### src/rtl/dac_wave_seq.sv
// ============================================================================
//  Module   : dac_wave_seq
//  Purpose  : Host-load / timed-playback sequencer for the DAC waveform BRAM.
//             Define DAC_SEQ_BRAM_OREG_EN when the BRAM output register is used.
//  Revision : 1.0  initial release
// ============================================================================
`default_nettype none

module dac_wave_seq #(
    parameter int ADDR_W = 16,
    parameter int DATA_W = 8,
    parameter int DIV_W  = 16
) (
    input  logic              sys_clk,
    input  logic              sys_rst_n,
    input  logic              wr_valid,
    output logic              wr_ready,
    input  logic [ADDR_W-1:0] wr_addr,
    input  logic [DATA_W-1:0] wr_data,
    input  logic [ADDR_W-1:0] cfg_len,
    input  logic [DIV_W-1:0]  cfg_div,
    input  logic              cfg_oneshot,
    input  logic              start,
    input  logic              stop,
    output logic              busy,
    output logic              done,
    output logic [ADDR_W-1:0] ada,
    output logic [DATA_W-1:0] din,
    output logic              cea,
    output logic              reseta,
    output logic [ADDR_W-1:0] adb,
    output logic              ceb,
    output logic              resetb,
    output logic              oce,
    input  logic [DATA_W-1:0] dout,
    output logic [DATA_W-1:0] dac_data,
    output logic              dac_valid
);

`ifdef DAC_SEQ_BRAM_OREG_EN
    localparam int   LAT     = 2;
    localparam logic c_OCE   = 1'b1;
`else
    localparam int   LAT     = 1;
    localparam logic c_OCE   = 1'b0;
`endif
    localparam logic [DIV_W-1:0]  c_DIV_ONE  = DIV_W'(1);
    localparam logic [ADDR_W-1:0] c_ADDR_ONE = ADDR_W'(1);

    typedef enum logic [1:0] {
        ST_IDLE  = 2'd0,
        ST_PLAY  = 2'd1,
        ST_DRAIN = 2'd2
    } state_t;

    state_t              r_state;
    logic [ADDR_W-1:0]   r_len;
    logic [ADDR_W-1:0]   r_rd_addr;
    logic [DIV_W-1:0]    r_div;
    logic [DIV_W-1:0]    r_cnt;
    logic                r_oneshot;
    logic [LAT-1:0]      r_tag;
    logic [DATA_W-1:0]   r_dac_data;
    logic                r_done;

    logic                w_idle;
    logic                w_wr_ready;
    logic                w_wr_fire;
    logic                w_tick;
    logic                w_last;
    logic                w_rd_issue;
    logic [LAT:0]        w_tag_chain;
    logic                w_pending;
    logic                w_dac_valid;

    assign w_idle      = (r_state == ST_IDLE);
    assign w_wr_ready  = w_idle & sys_rst_n;
    assign w_wr_fire   = wr_valid & w_wr_ready;
    assign w_tick      = (r_cnt == r_div);
    assign w_last      = (r_rd_addr == r_len);
    // Read strobe is combinational so the first read lands in the first PLAY cycle
    // and a stop in the same cycle suppresses it.
    assign w_rd_issue  = sys_rst_n & (r_state == ST_PLAY) & w_tick & ~stop;
    assign w_tag_chain = {r_tag, w_rd_issue};
    assign w_pending   = |w_tag_chain[LAT-1:0];
    assign w_dac_valid = w_tag_chain[LAT] & sys_rst_n;

    always_ff @(posedge sys_clk) begin
        if (!sys_rst_n) begin
            r_state    <= ST_IDLE;
            r_len      <= '0;
            r_rd_addr  <= '0;
            r_div      <= '0;
            r_cnt      <= '0;
            r_oneshot  <= 1'b0;
            r_tag      <= '0;
            r_dac_data <= '0;
            r_done     <= 1'b0;
        end else begin
            r_done <= 1'b0;
            r_tag  <= w_tag_chain[LAT-1:0];
            if (w_dac_valid) begin
                r_dac_data <= dout;
            end
            case (r_state)
                ST_IDLE: begin
                    if (start && !stop) begin
                        r_len     <= cfg_len;
                        r_div     <= cfg_div;
                        r_oneshot <= cfg_oneshot;
                        r_rd_addr <= '0;
                        r_cnt     <= cfg_div;
                        r_state   <= ST_PLAY;
                    end
                end
                ST_PLAY: begin
                    if (stop) begin
                        r_state <= ST_DRAIN;
                    end else if (w_tick) begin
                        r_cnt <= '0;
                        if (w_last) begin
                            r_rd_addr <= '0;
                            if (r_oneshot) begin
                                r_state <= ST_DRAIN;
                            end
                        end else begin
                            r_rd_addr <= r_rd_addr + c_ADDR_ONE;
                        end
                    end else begin
                        r_cnt <= r_cnt + c_DIV_ONE;
                    end
                end
                ST_DRAIN: begin
                    // Leave once only the final tag (if any) is exiting this cycle.
                    if (!w_pending) begin
                        r_state <= ST_IDLE;
                        r_done  <= 1'b1;
                    end
                end
                default: begin
                    r_state <= ST_IDLE;
                end
            endcase
        end
    end

    assign wr_ready  = w_wr_ready;
    assign cea       = w_wr_fire;
    assign ada       = w_wr_fire ? wr_addr : '0;
    assign din       = w_wr_fire ? wr_data : '0;
    assign reseta    = ~sys_rst_n;
    assign resetb    = ~sys_rst_n;
    assign ceb       = w_rd_issue;
    assign adb       = w_rd_issue ? r_rd_addr : '0;
    assign oce       = c_OCE;
    assign busy      = (r_state != ST_IDLE);
    assign done      = r_done & sys_rst_n;
    assign dac_valid = w_dac_valid;
    assign dac_data  = w_dac_valid ? dout : r_dac_data;

endmodule

`default_nettype wire
### config.mk
export PLATFORM = asap7
export DESIGN_NAME = dac_wave_seq
export DESIGN_NICKNAME = d
export VERILOG_FILES = /design/src/rtl/dac_wave_seq.sv
export SDC_FILE = /design/constraint.sdc
export NUM_CORES = 1
export LEC_CHECK = 0
export ABC_AREA = 1
export BUFFER_PORTS_ARGS = -buffer_cell BUFx2_ASAP7_75t_R
export CORE_MARGIN = 0.5
export CORE_UTILIZATION = 35
export CORNER = TC
export DETAILED_ROUTE_END_ITERATION = 6
export GPL_TIMING_DRIVEN = 0
export PLACE_DENSITY = 0.67
export SETUP_SLACK_MARGIN = 10.0
export SYNTH_ARGS = -nofsm -noshare
export SYNTH_HDL_FRONTEND = slang
export SYNTH_SLANG_ARGS = --single-unit
### constraint.sdc
# times in ps, capacitances in fF
create_clock -name sys_clk -period 420 [get_ports sys_clk]
set_input_delay 63 -clock sys_clk [delete_from_list [all_inputs] [get_ports sys_clk]]
set_output_delay 63 -clock sys_clk [all_outputs]
set_load 1 [all_outputs]
==> impl_summary.txt <==
----------------------------------------------------
[Detailed routing]
  Vias per inst ... 6.34
  Total vias in the final route ... 5214
  Wl on M2 ... 633 µm
  M4 Routed Length ... 130 µm
  Top layer in use ... M5
  M3 WL post-DR ... 698 µm
  Remaining routing DRC violations ... 0
  Count of nets left with antenna violations after detail routing ... 0
  Starting DRT DRC Count ... 95
  Final routed wirelength across all metal layers ... 1.52 mm
  Routed wire length per instance ... 1.85 µm
  First drt pass iteration count ... 3

[STA]
  RSZ-0062 raised after global routing ... yes
  Fmax ... 2.50 GHz
  Setup TNS ... 0 ps
  Number of pins exceeding their max-slew limit in the final report ... 0
  Fraction of the cycle the final worst path needs ... 0.951
  Hold Vio Cnt, Final ... 0
  Worst relative slew slack ... 0.717
  Final setup violation count ... 0
  Worst Skew ... 4.77 ps
  Measured slew at the worst slew-check pin ... 90.5 ps
  Time the final worst path needs with I/O delays and setup ... 399 ps
  Fin worst setup slack ... 20.7 ps

[Setup path]
  Critical path fanouts, max ... 6
  Signal arrival time at the worst endpoint ... 336 ps
  Origin of the critical flop-to-flop path ... r_state[1]
  Critical path capture point type ... primary output
  Capture instance of the worst register-to-register path ... r_rd_addr[10]
  CP Launch Type ... flop
  Critical path start-end classification ... flop to primary output
  Worst R2R Path Depth ... 11
  Data required, critical path ... 357 ps
  Setup slack, reg-to-reg ... 113 ps

[Placed design]
  Placed Instances ... 788
  Final Wtd Congestion ... 0.540
  Number of buffer cells added on primary ports ... 124
  Area after detailed placement ... 82.7 µm²
  DP Worst Slack ... 48.0 ps
  DP HPWL ... 1.15 mm

[Pwr]
  P per Cell Area ... 6480 mW/mm²
  Total net switching power ... 0.157 mW
  Net Sw Frac ... 0.273
  Leakage ... 86.1 nW
  Clock share of power ... 0.355
  Power Internal ... 0.418 mW
  Relative contribution of sequential cells to total power ... 0.421
  IR drop worst, VDD ... 2650 µV
  Combinational group share of total power ... 0.224

[Floorplanning]
  Placeable core region ... 199 µm²
  Initial Utilization ... 0.356
  Horizontal die dimension ... 15.2 µm
  Overall die height ... 15.2 µm
  Count of standard-cell rows ... 52
  Overall die area ... 231 µm²
  Top Ports ... 127

[Yosys]
  Most common cell in the netlist ... DFFHQNx1
  Netlist Area Pre-Place ... 70.6 µm²
  Commonest cells in the netlist ... DFFHQNx1 (77), NAND2x1 (62), AO21x1 (50)
  Ys async rst share ... 0
  Seq/Total Area, Yosys ... 0.318
  Fraction of synthesized cell area taken by the top area cell type ... 0.318
  Synthesized netlist cell count ... 560
  Average cell area after synthesis ... 0.126 µm²
  Number of warnings reported in the yosys synthesis log ... 1
  Number of synthesized register bits ... 77
  Dominant cells by area after synthesis ... DFFHQNx1 (32%), NAND2x1 (7.7%), XNOR2x2 (6.6%)
  Cell type with the largest total area after synthesis ... DFFHQNx1
  Post-synth net total ... 630
  Unique cell type count in the Yosys netlist ... 29
  Post-synth top flop ... DFFHQNx1

[Min path]
  Worst min-delay path category ... input pin to flop
  Count of cells along the worst hold path ... 3
  Destination of the worst hold path ... r_cnt[10]
  Critical hold path startpoint ... cfg_div[10]

[Global route]
  Vias in the first global route ... 4872
  Wire length of the first global-routing pass ... 2.32 mm
  Maximum number of pins on one net before global-route repair ... 14
  Overall Global Routing Usage ... 0.0804
  Total overflow reported by the global router ... 0

[Finish]
  Nets ... 784
  Number of antenna diodes ... 0
  Proportion of layout cells with a drive suffix above 1 ... 0.448
  Post-layout instance count excluding filler cells ... 823
  Design area ... 88.8 µm²
  Fill cell total of the finished layout ... 1049
  Synthesis-to-layout area growth ... 25.7%

[Clocking]
  Clock edge transition at the registers on the reported setup and hold paths ... 27 ps
  CTS Buf Count ... 9
  CTS max path bufs ... 2
  Number of hold-repair buffers added at the cts stage ... 0
  Insertion delay of the later-clocked pin in the worst-skew pair ... 66 ps
  Number of sinks driven by the clock tree ... 77
  Buffer cell driving the clock tree root ... BUFx4
  CTS tree ... done
  Maximum level of the CTS H-tree ... 3

[Run]
  Maximum Capacitance Violations ... 0

[Status]
  Run status ... finished, final reports clean

----------------------------------------------------
[sequential cells by signal, indices dropped and copies added (netlist names)]
register,flops
r_state,2
r_oneshot,1
r_div,16
r_done,1
r_tag,1
r_dac_data,8
r_len,16
r_rd_addr,16
r_cnt,16
[power by group through the flow]
stage	clock, mW	sequential [mW]	combinational [mW]
finish	0.204	0.242	0.129
floorplan	0	0.252	0.0950
detailed placement	0	0.254	0.121
global route	0.212	0.243	0.135
global placement	0	0.253	0.121
CTS	0.205	0.243	0.127
[worst max-delay path by stage]
stage                   start      end  slack [ps]  cells after the start
floorplan            r_cnt[0]  adb[10]          93                      8
global placement     r_cnt[0]  adb[12]          49                      9
detailed placement   r_cnt[0]  adb[11]          48                      9
CTS                  r_cnt[8]  adb[11]          13                      9
global route        r_cnt[13]  adb[13]           6                      9
finish               r_cnt[8]   adb[4]          21                      9
[metrics by stage]
step | util | hold WS [ps] | total power [mW]
after global placement | 0.416 | 54.5 | 0.374
final | 0.447 | 18.4 | 0.575
after global routing | 0.447 | 17.2 | 0.590
after floorplan | - | 53.3 | 0.347
after CTS | 0.435 | 18.2 | 0.574
after detailed placement | 0.416 | 54.9 | 0.374
[logic make-up (layout without fill, tap and decap cells)]
family | after synthesis | in the layout | share of synthesized area
buffers and inverters | 83 | 242 | 0.0789
AO/OA/AOI/OAI | 141 | 141 | 0.210
XOR/XNOR | 46 | 46 | 0.105
other | 1 | 1 | 0.000619
flip-flops | 77 | 77 | 0.318
AND/OR/NAND/NOR | 212 | 212 | 0.288
[per-layer routing]
metal | global-route usage | up-vias
M7 | 0 | -
M6 | 0 | 0
M5 | 0.0280 | 0
M4 | 0.0232 | 68
M3 | 0.152 | 268
M2 | 0.191 | 2735
M1 | - | 2143
[timing repair]
| action | CTS | global route |
|---|---|---|
| pin swaps | 3 | 7 |
| setup buffers | 11 | 7 |
| gates resized for setup | 3 | 41 |
| setup endpoints to repair | 17 | 15 |
| gates cloned | 0 | 1 |
| endpoints found under the hold margin | 0 | 0 |
[cell usage in the layout (no fill, tap or decap), drive strengths merged]
cell / count
BUF: 193
DFFHQN: 77
NAND2: 62
AO21: 50
INV: 49
NOR2: 44
AND3: 42
AOI21: 39
XNOR2: 32
AND2: 32
OA211: 28
NAND3: 14
XOR2: 14
OAI21: 13
OA21: 11
OR3: 8
NOR3: 5
OR2: 3
AND4: 2
TIELO: 1
[critical path, stage by stage, from the launching register on]
cell and delay, ps:
DFFHQNx1 67, XNOR2x2 41, NAND2x1 12, NOR2x1 17, NAND2x1 17, OR2x2 28
NOR3x2 24, BUFx6f 28, AND2x4 20, BUFx6f 15
[layout make-up]
class / count / area (µm²) / share of cell area
Tap cell: 104 / 3.03 / 0.0341
Multi-Input combinational cell: 399 / 43.3 / 0.488
Sequential cell: 77 / 22.5 / 0.253
Timing Repair Buffer: 143 / 11.7 / 0.132
Buffer: 35 / 3.40 / 0.0383
Tie cell: 1 / 0.0437 / 0.000493
Inverter: 48 / 2.22 / 0.0250
Clock buffer: 15 / 2.52 / 0.0284
Clock inverter: 1 / 0.102 / 0.00115
Power figures use the tool's default switching activity.
